This run uses the ASAP7 PDK with modified .lib files. The gates' delay, capacitance and power values were changed, so the results differ from those of the original ASAP7. The other PDK files (.lef, .gds, wire RC) are unchanged.

**src/rtl/piso_pkg.sv**
```systemverilog
// Shared definitions for the parallel-in / serial-out serializer.
//   state_t             : controller states (IDLE, SHIFT)
//   PISO_DEFAULT_WIDTH  : default parallel word width
package piso_pkg;

   typedef enum logic {
      IDLE  = 1'b0,
      SHIFT = 1'b1
   } state_t;

   localparam int PISO_DEFAULT_WIDTH = 4;

endpackage

```
**src/rtl/piso_bit_counter.sv**
```systemverilog
// Bit-position counter for the serializer.
// Counts transferred bits of the current word and flags the last position.
//   clk, rst_n : clock, asynchronous active-low reset
//   clear      : return count to 0 (has priority over inc)
//   inc        : advance count by one
//   cnt        : current bit position within the word
//   tc         : terminal count, high when cnt == WIDTH-1
module piso_bit_counter
   import piso_pkg::*;
#(
   parameter int WIDTH = PISO_DEFAULT_WIDTH
) (
   input  logic                     clk,
   input  logic                     rst_n,
   input  logic                     clear,
   input  logic                     inc,
   output logic [$clog2(WIDTH)-1:0] cnt,
   output logic                     tc
);

   localparam int CW = $clog2(WIDTH);

   always_ff @(posedge clk or negedge rst_n) begin
      if (!rst_n) begin
         cnt <= '0;
      end else if (clear) begin
         cnt <= '0;
      end else if (inc) begin
         cnt <= cnt + CW'(1);
      end
   end

   assign tc = (cnt == CW'(WIDTH - 1));

endmodule

```
**src/rtl/piso_serializer.sv**
```systemverilog
// Parallel-in / serial-out serializer with a one-entry hold buffer so that
// consecutive words stream with no gap between them.
// States:
//   state | meaning
//   IDLE  | nothing to send, waiting for a word
//   SHIFT | shift register holds the word being sent, serial_valid high
// Ports:
//   clk, rst_n    : clock, asynchronous active-low reset
//   parallel_in   : word to serialize, qualified by load_valid
//   load_valid    : parallel_in is valid
//   load_ready    : a word can be accepted this cycle (hold buffer empty)
//   serial_out    : current serial bit (0 when not valid)
//   serial_valid  : serial_out carries a bit
//   serial_ready  : downstream takes the bit this cycle
//   frame_start   : current bit is the first of a word
//   frame_end     : current bit is the last of a word
//   word_done     : one-cycle pulse after the last bit of a word transfers
//   busy          : a word is shifting or buffered
module piso_serializer
   import piso_pkg::*;
#(
   parameter int WIDTH     = PISO_DEFAULT_WIDTH,
   parameter int LSB_FIRST = 1
) (
   input  logic             clk,
   input  logic             rst_n,
   input  logic [WIDTH-1:0] parallel_in,
   input  logic             load_valid,
   output logic             load_ready,
   output logic             serial_out,
   output logic             serial_valid,
   input  logic             serial_ready,
   output logic             frame_start,
   output logic             frame_end,
   output logic             word_done,
   output logic             busy
);

   localparam int CW = $clog2(WIDTH);

   state_t           state;
   logic [WIDTH-1:0] shreg;
   logic [WIDTH-1:0] shreg_next;
   logic [WIDTH-1:0] buf_q;
   logic             buf_full;
   logic [CW-1:0]    cnt;
   logic             last_bit;
   logic             accept;
   logic             xfer;
   logic             cnt_clear;
   logic             cnt_inc;

   assign load_ready   = !buf_full;
   assign serial_valid = (state == SHIFT);
   assign accept       = load_valid & load_ready;
   assign xfer         = serial_valid & serial_ready;

   // Counter restarts whenever a fresh word lands in the shift register.
   assign cnt_clear = ((state == IDLE) & accept) | (xfer & last_bit);
   assign cnt_inc   = xfer & !last_bit;

   piso_bit_counter #(
      .WIDTH (WIDTH)
   ) u_bit_counter (
      .clk   (clk),
      .rst_n (rst_n),
      .clear (cnt_clear),
      .inc   (cnt_inc),
      .cnt   (cnt),
      .tc    (last_bit)
   );

   // Shift toward whichever end feeds serial_out.
   always_comb begin
      shreg_next = shreg;
      if (LSB_FIRST != 0) begin
         shreg_next = {1'b0, shreg[WIDTH-1:1]};
      end else begin
         shreg_next = {shreg[WIDTH-2:0], 1'b0};
      end
   end

   always_ff @(posedge clk or negedge rst_n) begin
      if (!rst_n) begin
         state     <= IDLE;
         shreg     <= '0;
         buf_q     <= '0;
         buf_full  <= 1'b0;
         word_done <= 1'b0;
      end else begin
         word_done <= 1'b0;
         case (state)
            IDLE: begin
               if (accept) begin
                  shreg <= parallel_in;
                  state <= SHIFT;
               end
            end
            SHIFT: begin
               if (xfer && last_bit) begin
                  word_done <= 1'b1;
                  // A buffered word blocks accept (load_ready low), so the
                  // direct-load branch only fires with the buffer empty.
                  if (buf_full) begin
                     shreg    <= buf_q;
                     buf_full <= 1'b0;
                  end else if (accept) begin
                     shreg <= parallel_in;
                  end else begin
                     state <= IDLE;
                  end
               end else begin
                  if (xfer) begin
                     shreg <= shreg_next;
                  end
                  if (accept) begin
                     buf_q    <= parallel_in;
                     buf_full <= 1'b1;
                  end
               end
            end
            default: state <= IDLE;
         endcase
      end
   end

   always_comb begin
      serial_out = 1'b0;
      if (serial_valid) begin
         serial_out = (LSB_FIRST != 0) ? shreg[0] : shreg[WIDTH-1];
      end
   end

   assign frame_start = (state == SHIFT) & (cnt == '0);
   assign frame_end   = (state == SHIFT) & last_bit;
   assign busy        = (state == SHIFT) | buf_full;

endmodule

```
**config.mk**
```make
export PLATFORM = asap7
export DESIGN_NAME = piso_serializer
export DESIGN_NICKNAME = d
export VERILOG_FILES = /design/src/rtl/piso_pkg.sv /design/src/rtl/piso_bit_counter.sv /design/src/rtl/piso_serializer.sv
export SDC_FILE = /design/constraint.sdc
export NUM_CORES = 1
export LEC_CHECK = 0
export BC_NLDM_LIB_FILES = /design/modified/asap7sc7p5t_AO_RVT_FF_nldm_211120.lib /design/modified/asap7sc7p5t_INVBUF_RVT_FF_nldm_220122.lib /design/modified/asap7sc7p5t_OA_RVT_FF_nldm_211120.lib /design/modified/asap7sc7p5t_SIMPLE_RVT_FF_nldm_211120.lib /design/modified/asap7sc7p5t_SEQ_RVT_FF_nldm_220123.lib
export BUFFER_PORTS_ARGS = -buffer_cell BUFx2_ASAP7_75t_R
export CAP_MARGIN = 20
export CORE_MARGIN = 0.75
export CORE_UTILIZATION = 60
export CORNER = BC
export CTS_BUF_LIST = BUFx4_ASAP7_75t_R
export CTS_CLUSTER_DIAMETER = 20
export DETAILED_ROUTE_END_ITERATION = 7
export GPL_ROUTABILITY_DRIVEN = 0
export GPL_TIMING_DRIVEN = 0
export PLACE_DENSITY = 0.85
export SLEW_MARGIN = 20
export SYNTH_ARGS = -nofsm -noshare
export SYNTH_HDL_FRONTEND = slang
export SYNTH_SLANG_ARGS = --single-unit
```
**constraint.sdc**
```tcl
# times in ps, capacitances in fF
create_clock -name clk -period 645 [get_ports clk]
set_input_delay 32.25 -clock clk [delete_from_list [all_inputs] [get_ports clk]]
set_output_delay 32.25 -clock clk [all_outputs]
set_load 5 [all_outputs]
```
**asap7_excerpts/config.mk**
```make
# Some lines of asap7/config.mk
# A value set with ?= is a default, which the design's own settings replace.
export DONT_USE_CELLS          = *x1p*_ASAP7* *xp*_ASAP7*
export DONT_USE_CELLS          += SDF* ICG*
export IO_PLACER_H             ?= M4
export IO_PLACER_V             ?= M5
export PLACE_DENSITY ?= 0.60
export MIN_ROUTING_LAYER       ?= M2
export MIN_CLK_ROUTING_LAYER   ?= M4
export MAX_ROUTING_LAYER       ?= M7
```
**asap7_excerpts/tech.lef**
```lef
# Some lines of asap7/lef/asap7_tech_1x_201209.lef
LAYER M2
  TYPE ROUTING ;
  DIRECTION HORIZONTAL ;
  WIDTH 0.018 ;
  PITCH 0.045 0.036 ;
END M2
LAYER M3
  TYPE ROUTING ;
  DIRECTION VERTICAL ;
  PITCH 0.036 ;
  WIDTH 0.018 ;
END M3
LAYER M4
  TYPE ROUTING ;
  DIRECTION HORIZONTAL ;
  PITCH 0.048 ;
  WIDTH 0.024 ;
END M4
LAYER M5
  TYPE ROUTING ;
  DIRECTION VERTICAL ;
  PITCH 0.048 ;
  WIDTH 0.024 ;
END M5
LAYER M6
  TYPE ROUTING ;
  DIRECTION HORIZONTAL ;
  PITCH 0.064 ;
  WIDTH 0.032 ;
END M6
LAYER M7
  TYPE ROUTING ;
  DIRECTION VERTICAL ;
  PITCH 0.064 ;
  WIDTH 0.032 ;
  TYPE ROUTING ;
  DIRECTION VERTICAL ;
END M7
# Some lines of asap7/lef/asap7sc7p5t_28_R_1x_220121a.lef
SITE asap7sc7p5t
  CLASS CORE ;
  SIZE 0.054 BY 0.270 ;
END asap7sc7p5t
```
**asap7_excerpts/setRC.tcl**
```tcl
# Some lines of asap7/setRC.tcl
# kohm/um and fF/um, for estimates until the routed wires are extracted.
set_layer_rc -layer M2 -resistance 4.62311E-02 -capacitance 1.84542E-01
set_layer_rc -layer M3 -resistance 3.63251E-02 -capacitance 1.53955E-01
set_layer_rc -layer M4 -resistance 2.03083E-02 -capacitance 1.89434E-01
set_layer_rc -layer M5 -resistance 1.93005E-02 -capacitance 1.71593E-01
set_layer_rc -layer M6 -resistance 1.18619E-02 -capacitance 1.76146E-01
set_layer_rc -layer M7 -resistance 1.25311E-02 -capacitance 1.47030E-01
set_wire_rc -signal -resistance 3.23151E-02 -capacitance 1.73323E-01
set_wire_rc -clock -resistance 5.13971E-02 -capacitance 1.44549E-01
```
**asap7_excerpts/modified/cells.lib**
```liberty
/* modified .lib (not the original values) */
/* An excerpt, not the whole library; the values are the modified ones that the flow read. It holds,
   for a selection of cell families, the type with the most instances after synthesis of the first
   run. It also covers part of the worst setup path after synthesis of the first run. Some of that
   path's arcs have their delay table, with only the index points near the path's slews and loads.
   Where several tables fit an arc's edges, the slowest sets its delay; tables that set no delay on
   this path are left out. The other tables are samples, cut to their first index points. All files
   have the units and conditions of the first. Everything else is left out. */
/* /design/modified/asap7sc7p5t_AO_RVT_FF_nldm_211120.lib (modified) */
library (asap7sc7p5t_AO_RVT_FF_nldm_211120) {
  delay_model : table_lookup;
  capacitive_load_unit (1,ff);
  leakage_power_unit : "1pW";
  time_unit : "1ps";
  voltage_unit : "1V";
  nom_voltage : 0.77;
  lu_table_template (delay_template_7x7_x1) {
    variable_1 : input_net_transition;
    variable_2 : total_output_net_capacitance;
  }
  cell (AO21x1_ASAP7_75t_R) {
    area : 0.08748;
    leakage_power () {
      value : 47.5688;
    }
    pin (Y) {
      direction : output;
      function : "(A1 * A2) + (B)";
    }
    pin (A1) {
      direction : input;
      capacitance : 0.682009;
    }
    pin (A2) {
      direction : input;
      capacitance : 0.69759;
    }
    pin (B) {
      direction : input;
      capacitance : 0.697909;
    }
  }
  cell (AO221x2_ASAP7_75t_R) {
    area : 0.16038;
    pin (Y) {
      direction : output;
      function : "(A1 * A2) + (B1 * B2) + (C)";
      timing () {
        related_pin : "C";
        timing_sense : positive_unate;
        timing_type : combinational;
        when : "(A1 * !A2 * B1 * !B2)";
        cell_fall (delay_template_7x7_x1) {
          index_1 ("10, 20");
          index_2 ("1.44, 2.88, 5.76");
          values ( \
            "44.921, 49.8762, 57.8471", \
            "48.7124, 53.6686, 61.6444" \
          );
        }
      }
    }
    pin (A1) {
      direction : input;
      capacitance : 0.576338;
    }
    pin (A2) {
      direction : input;
      capacitance : 0.538372;
    }
    pin (B1) {
      direction : input;
      capacitance : 0.627692;
    }
    pin (B2) {
      direction : input;
      capacitance : 0.590844;
    }
    pin (C) {
      direction : input;
      capacitance : 0.587398;
    }
  }
}
/* /design/modified/asap7sc7p5t_INVBUF_RVT_FF_nldm_220122.lib (modified) */
library (asap7sc7p5t_INVBUF_RVT_FF_nldm_211120) {
  lu_table_template (delay_template_7x7_x1) {
    variable_1 : input_net_transition;
    variable_2 : total_output_net_capacitance;
  }
  cell (BUFx6f_ASAP7_75t_R) {
    area : 0.1458;
    leakage_power () {
      value : 156.558;
    }
    pin (Y) {
      direction : output;
      function : "A";
      timing () {
        related_pin : "A";
        timing_sense : positive_unate;
        timing_type : combinational;
        cell_rise (delay_template_7x7_x1) {
          index_1 ("10, 20, 40, 80");
          index_2 ("2.88, 5.76, 11.52");
          values ( \
            "16.3267, 18.49, 22.2173", \
            "19.5717, 21.7601, 25.5036", \
            "24.0174, 26.2671, 30.1044", \
            "29.7829, 32.1661, 36.1316" \
          );
        }
      }
    }
    pin (A) {
      direction : input;
      capacitance : 1.58646;
    }
  }
  cell (INVx1_ASAP7_75t_R) {
    area : 0.04374;
    leakage_power () {
      value : 21.2005;
    }
    pin (Y) {
      direction : output;
      function : "!A";
      timing () {
        related_pin : "A";
        timing_sense : negative_unate;
        timing_type : combinational;
        cell_rise (delay_template_7x7_x1) {
          index_1 ("5, 10");
          index_2 ("0.72, 1.44, 2.88");
          values ( \
            "5.35398, 7.38976, 11.3761", \
            "6.87759, 9.12331, 13.0917" \
          );
        }
      }
    }
    pin (A) {
      direction : input;
      capacitance : 0.827296;
    }
  }
}
/* /design/modified/asap7sc7p5t_OA_RVT_FF_nldm_211120.lib (modified) */
library (asap7sc7p5t_OA_RVT_FF_nldm_211120) {
  lu_table_template (delay_template_7x7_x1) {
    variable_1 : input_net_transition;
    variable_2 : total_output_net_capacitance;
  }
  power_lut_template (power_template_7x7_x1) {
    variable_1 : input_transition_time;
    variable_2 : total_output_net_capacitance;
  }
  cell (OA211x2_ASAP7_75t_R) {
    area : 0.11664;
    pin (Y) {
      direction : output;
      function : "(A1 * B * C) + (A2 * B * C)";
      timing () {
        related_pin : "C";
        timing_sense : positive_unate;
        timing_type : combinational;
        when : "(A1 * A2 * B)";
        cell_fall (delay_template_7x7_x1) {
          index_1 ("5, 10, 20, 40");
          index_2 ("1.44, 2.88, 5.76");
          values ( \
            "52.3873, 57.9928, 66.8986", \
            "55.3343, 60.9654, 69.8959", \
            "61.666, 67.3066, 76.208", \
            "75.3588, 81.0033, 89.8791" \
          );
        }
      }
    }
    pin (A1) {
      direction : input;
      capacitance : 0.584459;
    }
    pin (A2) {
      direction : input;
      capacitance : 0.616053;
    }
    pin (B) {
      direction : input;
      capacitance : 0.471978;
    }
    pin (C) {
      direction : input;
      capacitance : 0.483042;
    }
  }
  cell (OA21x2_ASAP7_75t_R) {
    area : 0.10206;
    leakage_power () {
      value : 91.1626;
    }
    pin (Y) {
      direction : output;
      function : "(A1 * B) + (A2 * B)";
      internal_power () {
        related_pin : "B";
        when : "(!A1 * A2)";
        rise_power (power_template_7x7_x1) {
          index_1 ("5, 10");
          index_2 ("1.44, 2.88, 5.76");
          values ( \
            "0.2211, 0.231332, 0.242734", \
            "0.215092, 0.224645, 0.236653" \
          );
        }
      }
    }
    pin (A1) {
      direction : input;
      capacitance : 0.667826;
    }
    pin (A2) {
      direction : input;
      capacitance : 0.700369;
    }
    pin (B) {
      direction : input;
      capacitance : 0.687227;
    }
  }
}
/* /design/modified/asap7sc7p5t_SIMPLE_RVT_FF_nldm_211120.lib (modified) */
library (asap7sc7p5t_SIMPLE_RVT_FF_nldm_250407) {
  lu_table_template (delay_template_7x7) {
    variable_1 : input_net_transition;
    variable_2 : total_output_net_capacitance;
  }
  power_lut_template (power_template_7x7) {
    variable_1 : input_transition_time;
    variable_2 : total_output_net_capacitance;
  }
  cell (AND3x1_ASAP7_75t_R) {
    area : 0.08748;
    cell_leakage_power : 43.2031;
    leakage_power () {
      value : 43.2031;
    }
    pin (Y) {
      direction : output;
      function : "(A * B * C)";
      timing () {
        related_pin : "A";
        timing_sense : positive_unate;
        timing_type : combinational;
        cell_rise (delay_template_7x7) {
          index_1 ("5, 10, 20");
          index_2 ("0.72, 1.44, 2.88");
          values ( \
            "21.8068, 25.3509, 31.4028", \
            "23.5453, 27.0697, 33.1122", \
            "26.9914, 30.5343, 36.5958" \
          );
        }
      }
    }
    pin (A) {
      direction : input;
      capacitance : 0.640256;
    }
    pin (B) {
      direction : input;
      capacitance : 0.600198;
    }
    pin (C) {
      direction : input;
      capacitance : 0.632509;
    }
  }
  cell (NAND2x1_ASAP7_75t_R) {
    area : 0.08748;
    cell_leakage_power : 36.5114;
    leakage_power () {
      value : 36.5114;
    }
    pin (Y) {
      direction : output;
      function : "(!A) + (!B)";
      timing () {
        related_pin : "B";
        timing_sense : negative_unate;
        timing_type : combinational;
        cell_fall (delay_template_7x7) {
          index_1 ("5, 10, 20");
          index_2 ("0.72, 1.44, 2.88");
          values ( \
            "9.19411, 11.9634, 17.3159", \
            "11.2484, 14.5648, 20.0302", \
            "13.6229, 18.0252, 25.0211" \
          );
        }
      }
      internal_power () {
        related_pin : "B";
        rise_power (power_template_7x7) {
          index_1 ("5, 10, 20");
          index_2 ("0.72, 1.44, 2.88");
          values ( \
            "0.378128, 0.413417, 0.445704", \
            "0.344875, 0.375492, 0.411102", \
            "0.333119, 0.351435, 0.376007" \
          );
        }
      }
    }
    pin (A) {
      direction : input;
      capacitance : 1.24083;
    }
    pin (B) {
      direction : input;
      capacitance : 1.24263;
    }
  }
  cell (NAND2x2_ASAP7_75t_R) {
    area : 0.1458;
    pin (Y) {
      direction : output;
      function : "(!A) + (!B)";
      timing () {
        related_pin : "A";
        timing_sense : negative_unate;
        timing_type : combinational;
        cell_rise (delay_template_7x7) {
          index_1 ("5, 10, 20");
          index_2 ("1.44, 2.88, 5.76");
          values ( \
            "13.941, 17.593, 24.6817", \
            "16.921, 20.5951, 27.729", \
            "22.1276, 26.5254, 33.9681" \
          );
        }
      }
    }
    pin (A) {
      direction : input;
      capacitance : 2.41395;
    }
    pin (B) {
      direction : input;
      capacitance : 2.55502;
    }
  }
  cell (NOR2x1_ASAP7_75t_R) {
    area : 0.08748;
    cell_leakage_power : 42.6618;
    leakage_power () {
      value : 42.6618;
    }
    pin (Y) {
      direction : output;
      function : "(!A * !B)";
      timing () {
        related_pin : "A";
        timing_sense : negative_unate;
        timing_type : combinational;
        cell_rise (delay_template_7x7) {
          index_1 ("5, 10");
          index_2 ("0.72, 1.44");
          values ( \
            "12.0814, 15.4451", \
            "14.2515, 17.7225" \
          );
        }
      }
    }
    pin (A) {
      direction : input;
      capacitance : 1.02407;
    }
    pin (B) {
      direction : input;
      capacitance : 1.03794;
    }
  }
  cell (OR3x1_ASAP7_75t_R) {
    area : 0.08748;
    cell_leakage_power : 44.4121;
    leakage_power () {
      value : 44.4121;
    }
    pin (Y) {
      direction : output;
      function : "(A) + (B) + (C)";
      timing () {
        related_pin : "A";
        timing_sense : positive_unate;
        timing_type : combinational;
        cell_rise (delay_template_7x7) {
          index_1 ("5, 10, 20");
          index_2 ("0.72, 1.44, 2.88");
          values ( \
            "18.3734, 22.2016, 29.3771", \
            "20.9616, 24.7947, 31.984", \
            "24.497, 28.3853, 35.673" \
          );
        }
      }
    }
    pin (A) {
      direction : input;
      capacitance : 0.804045;
    }
    pin (B) {
      direction : input;
      capacitance : 0.75422;
    }
    pin (C) {
      direction : input;
      capacitance : 0.79491;
    }
  }
  cell (TIEHIx1_ASAP7_75t_R) {
    area : 0.04374;
    cell_leakage_power : 0.683228;
    leakage_power () {
      value : 0.683228;
    }
    pin (H) {
      direction : output;
      function : "1";
    }
  }
}
/* /design/modified/asap7sc7p5t_SEQ_RVT_FF_nldm_220123.lib (modified) */
library (asap7sc7p5t_SEQ_RVT_FF_nldm_220123) {
  lu_table_template (delay_template_7x7) {
    variable_1 : input_net_transition;
    variable_2 : total_output_net_capacitance;
  }
  power_lut_template (passive_power_template_7x1) {
    variable_1 : input_transition_time;
  }
  cell (DFFASRHQNx1_ASAP7_75t_R) {
    area : 0.37908;
    leakage_power () {
      value : 97.2422;
    }
    pin (QN) {
      direction : output;
      function : "IQN";
      timing () {
        related_pin : "CLK";
        timing_sense : non_unate;
        timing_type : rising_edge;
        cell_fall (delay_template_7x7) {
          index_1 ("5, 10");
          index_2 ("2.88, 5.76, 11.52");
          values ( \
            "60.7836, 73.3069, 93.5034", \
            "62.7829, 75.3024, 95.4981" \
          );
        }
      }
    }
    pin (CLK) {
      direction : input;
      capacitance : 0.573593;
      internal_power () {
        when : "(!D * !RESETN * !SETN * !QN)";
        rise_power (passive_power_template_7x1) {
          index_1 ("5, 10, 20");
          values ( \
            "0.28767, 0.283508, 0.279476" \
          );
        }
      }
    }
    pin (D) {
      direction : input;
      capacitance : 0.710709;
    }
    pin (RESETN) {
      direction : input;
      capacitance : 0.915316;
    }
    pin (SETN) {
      direction : input;
      capacitance : 1.32748;
    }
    ff (IQN,IQNN) {
      clear : "!SETN";
      clocked_on : "CLK";
      next_state : "!D";
      preset : "!RESETN";
    }
  }
}
```
The following results are with the modified .lib, not the original.
# ---- Use of the excerpt's cells after synthesis of the first run
# cell_type count area_um2
set synth_cell_usage {}
lappend synth_cell_usage {DFFASRHQNx1 13 4.928}
lappend synth_cell_usage {INVx1 12 0.525}
lappend synth_cell_usage {NAND2x1 9 0.787}
lappend synth_cell_usage {OA21x2 7 0.714}
lappend synth_cell_usage {AO21x1 5 0.437}
lappend synth_cell_usage {OR3x1 4 0.350}
lappend synth_cell_usage {OA211x2 3 0.350}
lappend synth_cell_usage {NOR2x1 3 0.262}
lappend synth_cell_usage {AO221x2 2 0.321}
lappend synth_cell_usage {BUFx6f 2 0.292}
lappend synth_cell_usage {AND3x1 2 0.175}
lappend synth_cell_usage {NAND2x2 1 0.146}
lappend synth_cell_usage {TIEHIx1 1 0.044}
lappend synth_cell_usage {{types not in the excerpt (10)} 15 1.939}
lappend synth_cell_usage {total 79 11.270}

# ---- Worst setup path after synthesis of the first run, arc by arc
# No wires, ideal clock.
dict set report synth_launch {
  kind {flip-flop to flip-flop}
  launch_clk_at_ps 0.0
}
# cell_type arc edge_in_out input_transition_ps fanout load_fF cell_delay_ps t_out_ps
set synth_path_arcs {}
lappend synth_path_arcs {DFFASRHQNx1 {CLK -> QN} {rise -> fall} 0.0 2 6.58 74.2 74.2}
lappend synth_path_arcs {BUFx6f {A -> Y} {fall -> fall} 57.5 7 7.72 33.7 107.9}
lappend synth_path_arcs {NAND2x2 {A -> Y} {fall -> rise} 15.0 3 3.51 25.2 133.1}
lappend synth_path_arcs {BUFx6f {A -> Y} {rise -> rise} 31.0 10 8.64 26.1 159.2}
lappend synth_path_arcs {NAND2x1 {B -> Y} {rise -> fall} 16.2 1 0.47 11.4 170.6}
lappend synth_path_arcs {OA211x2 {C -> Y} {fall -> fall} 16.4 1 0.59 56.0 226.6}
lappend synth_path_arcs {AO221x2 {C -> Y} {fall -> fall} 17.6 1 0.71 45.3 271.9}
dict set report synth_capture {
  arrival_ps 271.9
  required_time_ps 635.2
  slack_ps 363.3
}

The following results are with the modified .lib, not the original.
==> out/qor.txt, run 1 <==
status - finished clean
Syn Inst Count - 79
Critical Path RT - 687 ps
synth-to-layout area growth - 25.7%
sw power - 0.0829 mW
Tot Pwr - 0.200 mW
CTS H-tree lvls - 1
LEAKAGE - 4.17 nW
max-cap violations - 0
Cell Area, Synth - 11.3 um^2
register bit total from synthesis - 13
Tightest Pin Transition - 62.3 ps
Core ar. - 17.5 um^2
worst skew pair latency - 48 ps
count of standard-cell rows - 15
clock transition at the registers of the reported paths - 17 ps
fmax - 3570 MHz
DR DRC count - 0
r2r endpoint - shreg[2]
switching part of the total power - 41.5%
dpl ws - 369 ps
Synth top area share - 43.7%
Cell Count Post-Placement - 134
Final Critical Period - 280 ps
area of the multi-input gates - 5.34 um^2
cell taking the most area after synthesis - DFFASRHQNx1
Die X - 5.83 um
internal power - 0.117 mW
Final TNS setup - 0 ps
CP arrival - 322 ps
Die ar. - 34.0 um^2
sequential area share after synthesis - 43.7%
clock power share - 13.7%
TritonCTS clock tree - done
share of cells above drive strength 1 - 39.1%
Starting Density - 64.4%
most common cell in the netlist - DFFASRHQNx1
FF-to-FF path depth - 4
Crit. End Element - flip-flop
combinational fraction of design power - 57.9%
largest net degree at the start of global routing - 14
sequential power share - 28.4%
die span in y - 5.83 um
Synth cell types - 23
IO buf count - 13
synth cell count leaders - 13 x DFFASRHQNx1, 12 x INVx1, 9 x NAND2x1
Nets - 119
final setup vio count - 0
Power Density - 14100 nW/um^2
worst setup margin - 365 ps
Hold Fails Final Rpt - 0
Worst slew margin - 80.5%
filler instances - 91
Vias - 846
type of origin of the critical path - flip-flop
root buf cell - BUFx4
register area - 4.93 um^2
reg2reg setup slack - 365 ps
Ports - 15
vias per cell - 6.04
final cell count without fillers - 140
DRT Pass-1 Iters - 2
hpwl dp - 147 um
reg2reg start - u_bit_counter.cnt[0]
CP Class - flip-flop to flip-flop
Critical Path Sink - shreg[2]
vias in the first global route - 794
most used flip-flop cell after synthesis - DFFASRHQNx1
remaining global-route overflow - 0
RSZ-0062 raised after global routing - no
Synth Warn # - 1
Area contributors post-synth - DFFASRHQNx1 44%, NAND2x1 7.0%, OA21x2 6.3%
first-pass GRT wire length - 348 um
clk_skew - 1.94 ps
Post-DRT Antenna Nets - 0
Tot GR Track Use - 8.14%
Num Clock Sinks - 13
# resized after CTS - 0
syn avg cell area - 0.143 um^2
TritonCTS Buffers - 3
WL per Instance - 1.40 um
Tcrit/Tclk final - 43.4%
Worst Setup SP - u_bit_counter.cnt[0]
worst-path maximum fanout - 6
Post-Route WL - 196 um
Hold Crit Class - input pin to flip-flop
drt first-iter violations - 6
IR drop worst, VDD - 0.00429 V
antenna cells - 0
worst-case clock buffer depth - 2
Max Transition Viols Final - 0
asr flop ratio synth - 100%
==> sequential cells by signal (all words and copies together), names as in the netlist <==
register / count
serial_valid: 1
u_bit_counter.cnt: 2
shreg: 4
buf_full: 1
buf_q: 4
word_done: 1
==> placed cells by master, fill, tap and decap left out, types with 2 or more instances in the layout <==
master / count
AO221x1: 2
AO221x2: 2
BUFx2: 17
BUFx6f: 2
AND3x1: 2
INVx1: 12
AO21x1: 5
BUFx4: 4
NOR2x1: 3
OR3x1: 4
NOR2x2: 2
OA211x2: 3
OA21x2: 7
OAI21x1: 3
DFFASRHQNx1: 13
NAND2x1: 9
TIEHIx1: 13
==> per-layer routing <==
layer | vias up | wire length [um] | GRT usage, %
M1 | 315 | - | -
M2 | 465 | 67 | 17.7
M3 | 53 | 102 | 16.4
M4 | 13 | 18 | 2.49
M5 | 0 | 7 | 3.24
M6 | 0 | 0 | 0
M7 | - | 0 | 0
==> kinds of logic after synthesis <==
group                  synth area share (%)
AO/OA/AOI/OAI                          26.0
buffers and inverters                  8.54
AND/OR/NAND/NOR                        21.3
flip-flops                             43.7
other                                 0.388
==> worst max-delay path, stage by stage, from the launching register on <==
cell,delay [ps]
DFFASRHQNx1,79
NOR2x2,42
AO31x2,46
OA211x2,60
AO221x2,47
==> power groups by stage <==
stage / registers (mW) / clock network (mW) / logic [mW]
CTS: 0.0569 / 0.0278 / 0.116
global route: 0.0580 / 0.0292 / 0.121
detailed placement: 0.0575 / 0 / 0.115
floorplan: 0.0577 / 0 / 0.0970
finish: 0.0569 / 0.0274 / 0.116
global placement: 0.0571 / 0 / 0.114
==> worst min-delay path by stage <==
stage,start,end,slack (ps),cells after the start
final,parallel_in[0],buf_q[0],13,2
after global routing,parallel_in[0],buf_q[0],12,2
after CTS,rst_n,buf_q[1],0.06,2
after detailed placement,rst_n,buf_q[1],36,1
after global placement,rst_n,buf_q[1],36,1
after floorplan,rst_n,buf_full,10,0
==> area by class of cell <==
type | count | area share, %
inverters | 12 | 3.70
well taps | 30 | 6.17
tie cells | 13 | 4.01
clock buffers | 4 | 2.88
repair buffers | 15 | 7.72
plain buffers | 4 | 3.09
flip-flops and latches | 13 | 34.8
multi-input cells | 49 | 37.7
==> timing repair <==
action,in CTS,in global routing
setup buffers,0,0
hold endpoints to repair,13,2
hold buffers,1,1
==> metrics by stage <==
step,hold WS (ps),cell area (um^2),utilization (%)
2_1_floorplan,10.3,11.8,-
3_3_place_gp,36.3,13.6,77.8
3_5_place_dp,36.4,13.6,77.8
4_1_cts,0.0604,14.1,80.6
5_1_grt,11.9,14.2,81.0
6_report,12.9,14.2,81.0
(Power assumes the default switching activity.)
==> run 2: changes to the inputs <==
--- a/config.mk
+++ b/config.mk
@@ -5,18 +5,19 @@
 export SDC_FILE = /design/constraint.sdc
 export NUM_CORES = 1
 export LEC_CHECK = 0
+export ABC_AREA = 1
 export BC_NLDM_LIB_FILES = /design/modified/asap7sc7p5t_AO_RVT_FF_nldm_211120.lib /design/modified/asap7sc7p5t_INVBUF_RVT_FF_nldm_220122.lib /design/modified/asap7sc7p5t_OA_RVT_FF_nldm_211120.lib /design/modified/asap7sc7p5t_SIMPLE_RVT_FF_nldm_211120.lib /design/modified/asap7sc7p5t_SEQ_RVT_FF_nldm_220123.lib
 export BUFFER_PORTS_ARGS = -buffer_cell BUFx2_ASAP7_75t_R
 export CAP_MARGIN = 20
 export CORE_MARGIN = 0.75
-export CORE_UTILIZATION = 60
+export CORE_UTILIZATION = 52
 export CORNER = BC
 export CTS_BUF_LIST = BUFx4_ASAP7_75t_R
 export CTS_CLUSTER_DIAMETER = 20
 export DETAILED_ROUTE_END_ITERATION = 7
 export GPL_ROUTABILITY_DRIVEN = 0
 export GPL_TIMING_DRIVEN = 0
-export PLACE_DENSITY = 0.85
+export PLACE_DENSITY = 0.78
 export SLEW_MARGIN = 20
 export SYNTH_ARGS = -nofsm -noshare
 export SYNTH_HDL_FRONTEND = slang
==> constraint.sdc (replaced) <==
# times in ps, capacitances in fF
create_clock -name clk -period 231 [get_ports clk]
set_input_delay 11.55 -clock clk [delete_from_list [all_inputs] [get_ports clk]]
set_output_delay 11.55 -clock clk [all_outputs]
set_load 5 [all_outputs]
The following results are with the modified .lib, not the original.
==> run 2 against run 1 <==
  * The run now ends with negative hold slack, negative setup slack unresolved
  * Critical path type unchanged
  * Worst setup slack worse by 370 ps
  * Clock skew grew 0.24 ps
  * Synthesized cell count increased by 25%
  * Register-to-register slack worse by 370 ps
  * Maximum frequency increased by 21%
  * Area after synthesis is 9.3% higher
==> out/qor.txt, run 2 <==
vias in the first global route - 936 (+18%)
Tot GR Track Use - 7.23% (-0.91 points)
clock transition at the registers of the reported paths - 18 ps (about the same)
CP top delay family - simple AND/OR/NAND/NOR gates
Post-Route WL - 218 um (+11%)
Crit. End Element - flip-flop
vias per cell - 5.46 (-9.6%)
Synth top area share - 40.0% (-3.7 points)
Area contributors post-synth - DFFASRHQNx1 40%, AND3x1 11%, INVx1 7.1%
Critical Path RT - 264 ps (-424 ps)
Largest regs - buf_q (4), shreg (4), u_bit_counter.cnt (2)
most used flip-flop cell after synthesis - DFFASRHQNx1
filler instances - 138 (+52%)
register bit total from synthesis - 13 (unchanged)
TritonCTS clock tree - done
type of origin of the critical path - flip-flop
clk_skew - 2.19 ps (+0.244 ps)
count of standard-cell rows - 17 (+2)
Final TNS setup - -0.374 ps (-0.374 ps)
sequential area share after synthesis - 40.0% (-3.7 points)
internal power - 0.323 mW (+180%)
hpwl dp - 161 um (+9.7%)
synth-to-layout area growth - 36.5%
worst-case clock buffer depth - 2 (unchanged)
register area - 4.93 um^2 (unchanged)
worst-path maximum fanout - 5 (-1)
die span in y - 6.37 um (+9.1%)
Vias - 972 (+15%)
area of the multi-input gates - 6.25 um^2 (+17%)
Post-DP Area - 15.0 um^2 (+10%)
clock power share - 14.0% (+0.3 points)
Die X - 6.37 um (+9.1%)
crit path max-delay cell type - DFFASRHQNx1
Core Util, Final - 75.4% (-5.6 points)
leading cell type in the layout, fill and taps excluded - BUFx2
asr flop ratio synth - 100% (unchanged)
drt first-iter violations - 6 (unchanged)
Max Transition Viols Final - 0 (unchanged)
CTS H-tree lvls - 1 (unchanged)
Ports - 15 (unchanged)
cell taking the most area after synthesis - DFFASRHQNx1
Power Density - 33400 nW/um^2 (+140%)
Synth Warn # - 1 (unchanged)
Hold Crit Class - input pin to flip-flop
final setup vio count - 1 (+1)
sw power - 0.239 mW (+190%)
highest-count cells in the layout ignoring fill and taps - 20 x BUFx2, 19 x INVx1, 14 x AND3x1
Tightest Pin Transition - 59.2 ps (-3.07 ps)
post-synthesis xor/xnor area fraction - 0% (unchanged)
sequential power share - 23.2% (-5.2 points)
Starting Density - 55.2% (-9.2 points)
syn avg cell area - 0.124 um^2 (-13%)
fmax - 4320 MHz (+21%)
post-synthesis compound-gate area fraction - 16.6% (-9.4 points)
worst setup margin - -0.374 ps (-366 ps)
status - complete, but fails checks
Nets - 153 (+29%)
first-pass GRT wire length - 384 um (+10%)
antenna cells - 0 (unchanged)
Post-DRT Antenna Nets - 0 (unchanged)
Tcrit/Tclk final - 100% (+57 points)
Num Clock Sinks - 13 (unchanged)
Cell Area, Synth - 12.3 um^2 (+9.3%)
remaining global-route overflow - 0 (unchanged)
adder-cell share of the synthesized area - 0% (unchanged)
WL per Instance - 1.22 um (-13%)
Core ar. - 22.3 um^2 (+28%)
CP Cell Sequence - BUFx6f > NOR2x2 > BUFx3 > AND4x1 > AOI21x1 > NAND2x1
WP buf/inv - 2 (+2)
RSZ-0062 raised after global routing - yes
Synth cell types - 20 (-13%)
largest net degree at the start of global routing - 14 (unchanged)
Hold Fails Final Rpt - 1 (+1)
Finished Cell Area - 16.8 um^2 (+19%)
Worst slew margin - 81.5% (+0.96 points)
Die ar. - 40.5 um^2 (+19%)
synth cell count leaders - 20 x INVx1, 15 x AND3x1, 13 x DFFASRHQNx1
max-cap violations - 0 (unchanged)
CP arrival - 264 ps (-58 ps)
CP Class - flip-flop to flip-flop
failing checks - negative hold slack, negative setup slack
combinational fraction of design power - 62.8% (+4.9 points)
Syn Inst Count - 99 (+25%)
Final Critical Period - 231 ps (-48.5 ps)
TritonCTS Buffers - 3 (unchanged)
most common cell in the netlist - INVx1
DR DRC count - 0 (unchanged)
IR drop worst, VDD - 0.0122 V (+180%)
switching part of the total power - 42.5% (+1.0 points)
worst skew pair latency - 49 ps (about the same)
worst hold slack - -0.0739 ps (-12.9 ps)
DRT Pass-1 Iters - 2 (unchanged)
largest family of logic cells by synthesized area - simple AND/OR/NAND/NOR gates
LEAKAGE - 5.80 nW (+39%)
share of synthesized cell area in and, or, nand and nor gates - 32.7% (+11 points)
root buf cell - BUFx4
IO buf count - 14 (+1)
Critical Path Max Stage Delay - 59 ps (-20 ps)
share of cells above drive strength 1 - 40.3% (+1.2 points)
[run 2: cell count changes after synthesis, moves of 3 or more]
cell     change
OA21x2       -5
OA211x2      -3
INVx2        +3
AOI21x1      +5
INVx1        +8
AND4x1       +3
AO21x2       +4
AND3x1      +13
AND2x2       +3
OR3x1        -4
[run 2: area by class of cell]
class | instances | area share (%)
Buffer | 2 | 1.39
Tap cell | 34 | 5.90
Clock buffer | 4 | 2.43
Sequential cell | 13 | 29.3
Timing Repair Buffer | 29 | 14.1
Inverter | 23 | 6.33
Tie cell | 13 | 3.38
Multi-Input combinational cell | 60 | 37.2
[run 2: cells by family (layout without fill, tap and decap cells)]
logic type | after synthesis | count (layout)
compound gates | 18 | 18
buf+inv | 25 | 58
simple gates | 42 | 42
other cells | 1 | 13
flops | 13 | 13
[run 2: power by group through the flow]
stage | sequential (mW) | clock, mW | combinational, mW
finish | 0.130 | 0.0787 | 0.353
CTS | 0.131 | 0.0783 | 0.346
floorplan | 0.141 | 0 | 0.260
global route | 0.133 | 0.0818 | 0.367
global placement | 0.137 | 0 | 0.304
detailed placement | 0.138 | 0 | 0.306
[run 2: routing by layer]
layer / routed length, um / share of wire, % / up-vias / global-route usage, %
M1: - / - / 390 / -
M2: 79 / 36 / 525 / 14.7
M3: 115 / 53 / 50 / 16.3
M4: 18 / 8.3 / 7 / 1.95
M5: 4 / 1.8 / 0 / 1.81
M6: 0 / 0 / 0 / 0
M7: 0 / 0 / - / 0
[run 2: worst register-to-register path: cells and delay by family (launching register included)]
kind	cells	stage delay [ps]
compound gates	1	18
flops	1	59
buf+inv	2	54
simple gates	3	85
[run 2: timing repair]
action | 4_1_cts | 5_1_grt
endpoints found under the setup margin | 9 | 8
setup buffers | 8 | 1
pin swaps | 9 | 12
hold endpoints to repair | 16 | 0
hold buffers | 6 | 0
gates resized for setup | 0 | 1
gates cloned | 0 | 0
[run 2: stage by stage]
step | instances | setup slack [ps] | power, mW
after floorplan | 111 | -17.9 | 0.401
after global placement | 159 | -33.1 | 0.441
after global routing | 178 | -7.14 | 0.581
after CTS | 177 | -2.88 | 0.555
after detailed placement | 159 | -37.5 | 0.445
final | 178 | -0.374 | 0.562
[run 2: final timing paths]
check / start / end / slack (ps) / cells after the start
setup / recovery: serial_valid / shreg[3] / -0.4 / 6
hold reg to reg: buf_q[2] / buf_q[2] / 72 / 2
max in group asynchronous: rst_n / u_bit_counter.cnt[1] / 205 / 4
min in group asynchronous: rst_n / buf_q[2] / 11 / 4
hold / removal: parallel_in[3] / buf_q[3] / -0.07 / 3
setup reg to reg: serial_valid / shreg[3] / -0.4 / 6
==> run 3: changes to the inputs <==
--- a/config.mk
+++ b/config.mk
@@ -5,19 +5,19 @@
 export SDC_FILE = /design/constraint.sdc
 export NUM_CORES = 1
 export LEC_CHECK = 0
-export ABC_AREA = 1
+export ABC_AREA = 0
 export BC_NLDM_LIB_FILES = /design/modified/asap7sc7p5t_AO_RVT_FF_nldm_211120.lib /design/modified/asap7sc7p5t_INVBUF_RVT_FF_nldm_220122.lib /design/modified/asap7sc7p5t_OA_RVT_FF_nldm_211120.lib /design/modified/asap7sc7p5t_SIMPLE_RVT_FF_nldm_211120.lib /design/modified/asap7sc7p5t_SEQ_RVT_FF_nldm_220123.lib
 export BUFFER_PORTS_ARGS = -buffer_cell BUFx2_ASAP7_75t_R
 export CAP_MARGIN = 20
 export CORE_MARGIN = 0.75
-export CORE_UTILIZATION = 52
+export CORE_UTILIZATION = 60
 export CORNER = BC
 export CTS_BUF_LIST = BUFx4_ASAP7_75t_R
 export CTS_CLUSTER_DIAMETER = 20
 export DETAILED_ROUTE_END_ITERATION = 7
 export GPL_ROUTABILITY_DRIVEN = 0
 export GPL_TIMING_DRIVEN = 0
-export PLACE_DENSITY = 0.78
+export PLACE_DENSITY = 0.85
 export SLEW_MARGIN = 20
 export SYNTH_ARGS = -nofsm -noshare
 export SYNTH_HDL_FRONTEND = slang
==> constraint.sdc (replaced) <==
# times in ps, capacitances in fF
create_clock -name clk -period 270 [get_ports clk]
set_input_delay 13.5 -clock clk [delete_from_list [all_inputs] [get_ports clk]]
set_output_delay 13.5 -clock clk [all_outputs]
set_load 5 [all_outputs]
The following results are with the modified .lib, not the original.
==> run 3 against run 2 <==
  * First-iteration DRC count rose to 5.3 times the previous value
  * Non-clock buffer count up 4
  * Register-to-register slack about the same
  * Combinational power down 6.8%
  * Power down 6.1%
  * Utilization up 13 points
  * Worst setup slack worse by 0.41 ps
  * Maximum frequency down 15%
  * The flow finishes with violations (negative setup slack)
  * Design area down 7.8%
  * Critical path depth unchanged
  * Largest cell class unchanged
  * Clock power down 17%
  * Count of clock-buffer cells in the layout unchanged
==> out/qor.txt, run 3 (synthesis results as in run 1) <==
CP arrival - 303 ps (+39 ps)
count of standard-cell rows - 15 (-2)
vias in the first global route - 817 (-13%)
synth-to-layout area growth - 37.5%
Post-Route WL - 231 um (+6.0%)
worst setup margin - -0.780 ps (-0.405 ps)
status - complete, but fails checks
fmax - 3690 MHz (-15%)
IO buf count - 13 (-1)
Nets - 135 (-12%)
worst-path maximum fanout - 8 (+3)
Hold Crit Class - input pin to flip-flop
worst hold slack - 10.4 ps (+10.5 ps)
max-cap violations - 0 (unchanged)
worst skew pair latency - 48 ps (about the same)
largest net degree at the start of global routing - 14 (unchanged)
Cell Count Post-Placement - 134 (-16%)
remaining global-route overflow - 0 (unchanged)
crit path max-delay cell type - DFFASRHQNx1
type of origin of the critical path - flip-flop
WP buf/inv - 2 (unchanged)
Largest regs - buf_q (4), shreg (4), u_bit_counter.cnt (2)
first-pass GRT wire length - 362 um (-5.7%)
Tightest Pin Transition - 59.2 ps (+0.0444 ps)
M2 wire length - 78 um (-1.3%)
leading cell type in the layout, fill and taps excluded - BUFx2
TritonCTS clock tree - done
CTS H-tree lvls - 1 (unchanged)
share of cells above drive strength 1 - 46.8% (+6.5 points)
worst-case clock buffer depth - 2 (unchanged)
Starting Density - 64.4% (+9.2 points)
Finished Cell Area - 15.5 um^2 (-7.8%)
Core ar. - 17.5 um^2 (-22%)
final setup vio count - 1 (unchanged)
Final Critical Period - 271 ps (+39.4 ps)
highest-count cells in the layout ignoring fill and taps - 22 x BUFx2, 13 x DFFASRHQNx1, 13 x TIEHIx1
Post-DRT Antenna Nets - 0 (unchanged)
CP Cell Sequence - BUFx6f > NAND2x2 > BUFx6f > AO211x2 > NAND2x1 > OA21x2
Power Density - 34000 nW/um^2 (+1.9%)
final cell count without fillers - 156 (-12%)
IR drop worst, VDD - 0.0103 V (-15%)
M4 wire length - 24 um (+33%)
antenna cells - 0 (unchanged)
crit-path most repeated cell - BUFx6f
M3 Wirelength - 120 um (+4.3%)
TritonCTS Buffers - 3 (unchanged)
clock transition at the registers of the reported paths - 17 ps (about the same)
Hold Fails Final Rpt - 0 (-1)
RSZ-0062 raised after global routing - yes
Critical Path Max Stage Delay - 62 ps (+3 ps)
Critical Path RT - 302 ps (+38 ps)
Die ar. - 34.0 um^2 (-16%)
clk_skew - 2.08 ps (-0.104 ps)
DRT Pass-1 Iters - 4 (+2)
root buf cell - BUFx4
Tcrit/Tclk final - 100% (+0.13 points)
DR DRC count - 0 (unchanged)
Ports - 15 (unchanged)
WL per Instance - 1.48 um (+21%)
vias per cell - 5.91 (+8.2%)
CP Class - flip-flop to flip-flop
drt first-iter violations - 32 (+26)
Post-DP Area - 13.6 um^2 (-9.5%)
LEAKAGE - 4.84 nW (-17%)
Max Transition Viols Final - 0 (unchanged)
Crit. End Element - flip-flop
Tot Pwr - 0.528 mW (-6.1%)
failing checks - negative setup slack
Vias - 922 (-5.1%)
# resized after CTS - 0 (unchanged)
Tot GR Track Use - 8.49% (+1.3 points)
Num Clock Sinks - 13 (unchanged)
Worst slew margin - 81.5% (about the same)
CP top delay family - compound AO/OA/AOI/OAI gates
hpwl dp - 145 um (-10%)
Die X - 5.83 um (-8.4%)
die span in y - 5.83 um (-8.4%)
-- run 3: cell types whose count changed in the layout (fill, tap and decap cells not counted), sizes merged, moves of 4 or more --
cell / delta
BUF: +4
AND3: -13
AOI21: -5
INV: -11
AO221: +4
OR3: +4
OA21: +5
-- run 3: worst min-delay path, cell delays in order --
cell,delay [ps]
BUFx2,13
BUFx2,17
OA21x2,32
-- run 3: power breakdown --
group	internal, mW	leakage (nW)	switching [mW]
clock	0.0397	0.183	0.0258
combinational	0.176	3.89	0.154
sequential	0.0990	0.769	0.0335
total	0.315	4.84	0.213
-- run 3: final timing paths --
check / startpoint / endpoint / slack [ps] / cells after the start
setup / recovery: buf_full / buf_q[1] / -0.8 / 6
min in group asynchronous: rst_n / shreg[2] / 13 / 4
setup reg to reg: buf_full / buf_q[1] / -0.8 / 6
max in group asynchronous: rst_n / buf_full / 242 / 4
hold / removal: parallel_in[2] / buf_q[2] / 10 / 3
hold reg to reg: shreg[3] / shreg[3] / 78 / 2
-- run 3: area by class of cell --
type	count	area [um^2]
Multi-Input combinational cell	49	5.34
Sequential cell	13	4.93
Timing Repair Buffer	31	2.42
Fill cell	66	2.00
Tap cell	30	0.875
Tie cell	13	0.569
Inverter	12	0.525
Buffer	4	0.437
Clock buffer	4	0.408
-- run 3: what timing repair did --
action                                 in CTS  in global routing
setup buffers                               3                  8
hold buffers                                7                  0
setup endpoints to repair                   3                  6
cloned                                      0                  0
endpoints found under the hold margin      17                  0
pin swaps                                   1                  2
-- run 3: per-layer routing --
metal | part of all wire (%) | GRT usage (%)
M5 | 3.5 | 2.98
M6 | 0 | 0
M2 | 34 | 18.3
M3 | 52 | 17.5
M4 | 10 | 2.74
M7 | 0 | 0
-- run 3: metrics by stage --
stage | utilization (%) | setup slack [ps] | TNS [ps]
6_report | 88.6 | -0.780 | -0.780
5_1_grt | 88.6 | -9.12 | -12.2
4_1_cts | 84.6 | 2.84 | 0
3_5_place_dp | 77.8 | -9.44 | -18.8
3_3_place_gp | 77.8 | -6.45 | -11.5
2_1_floorplan | - | -6.27 | -35.5
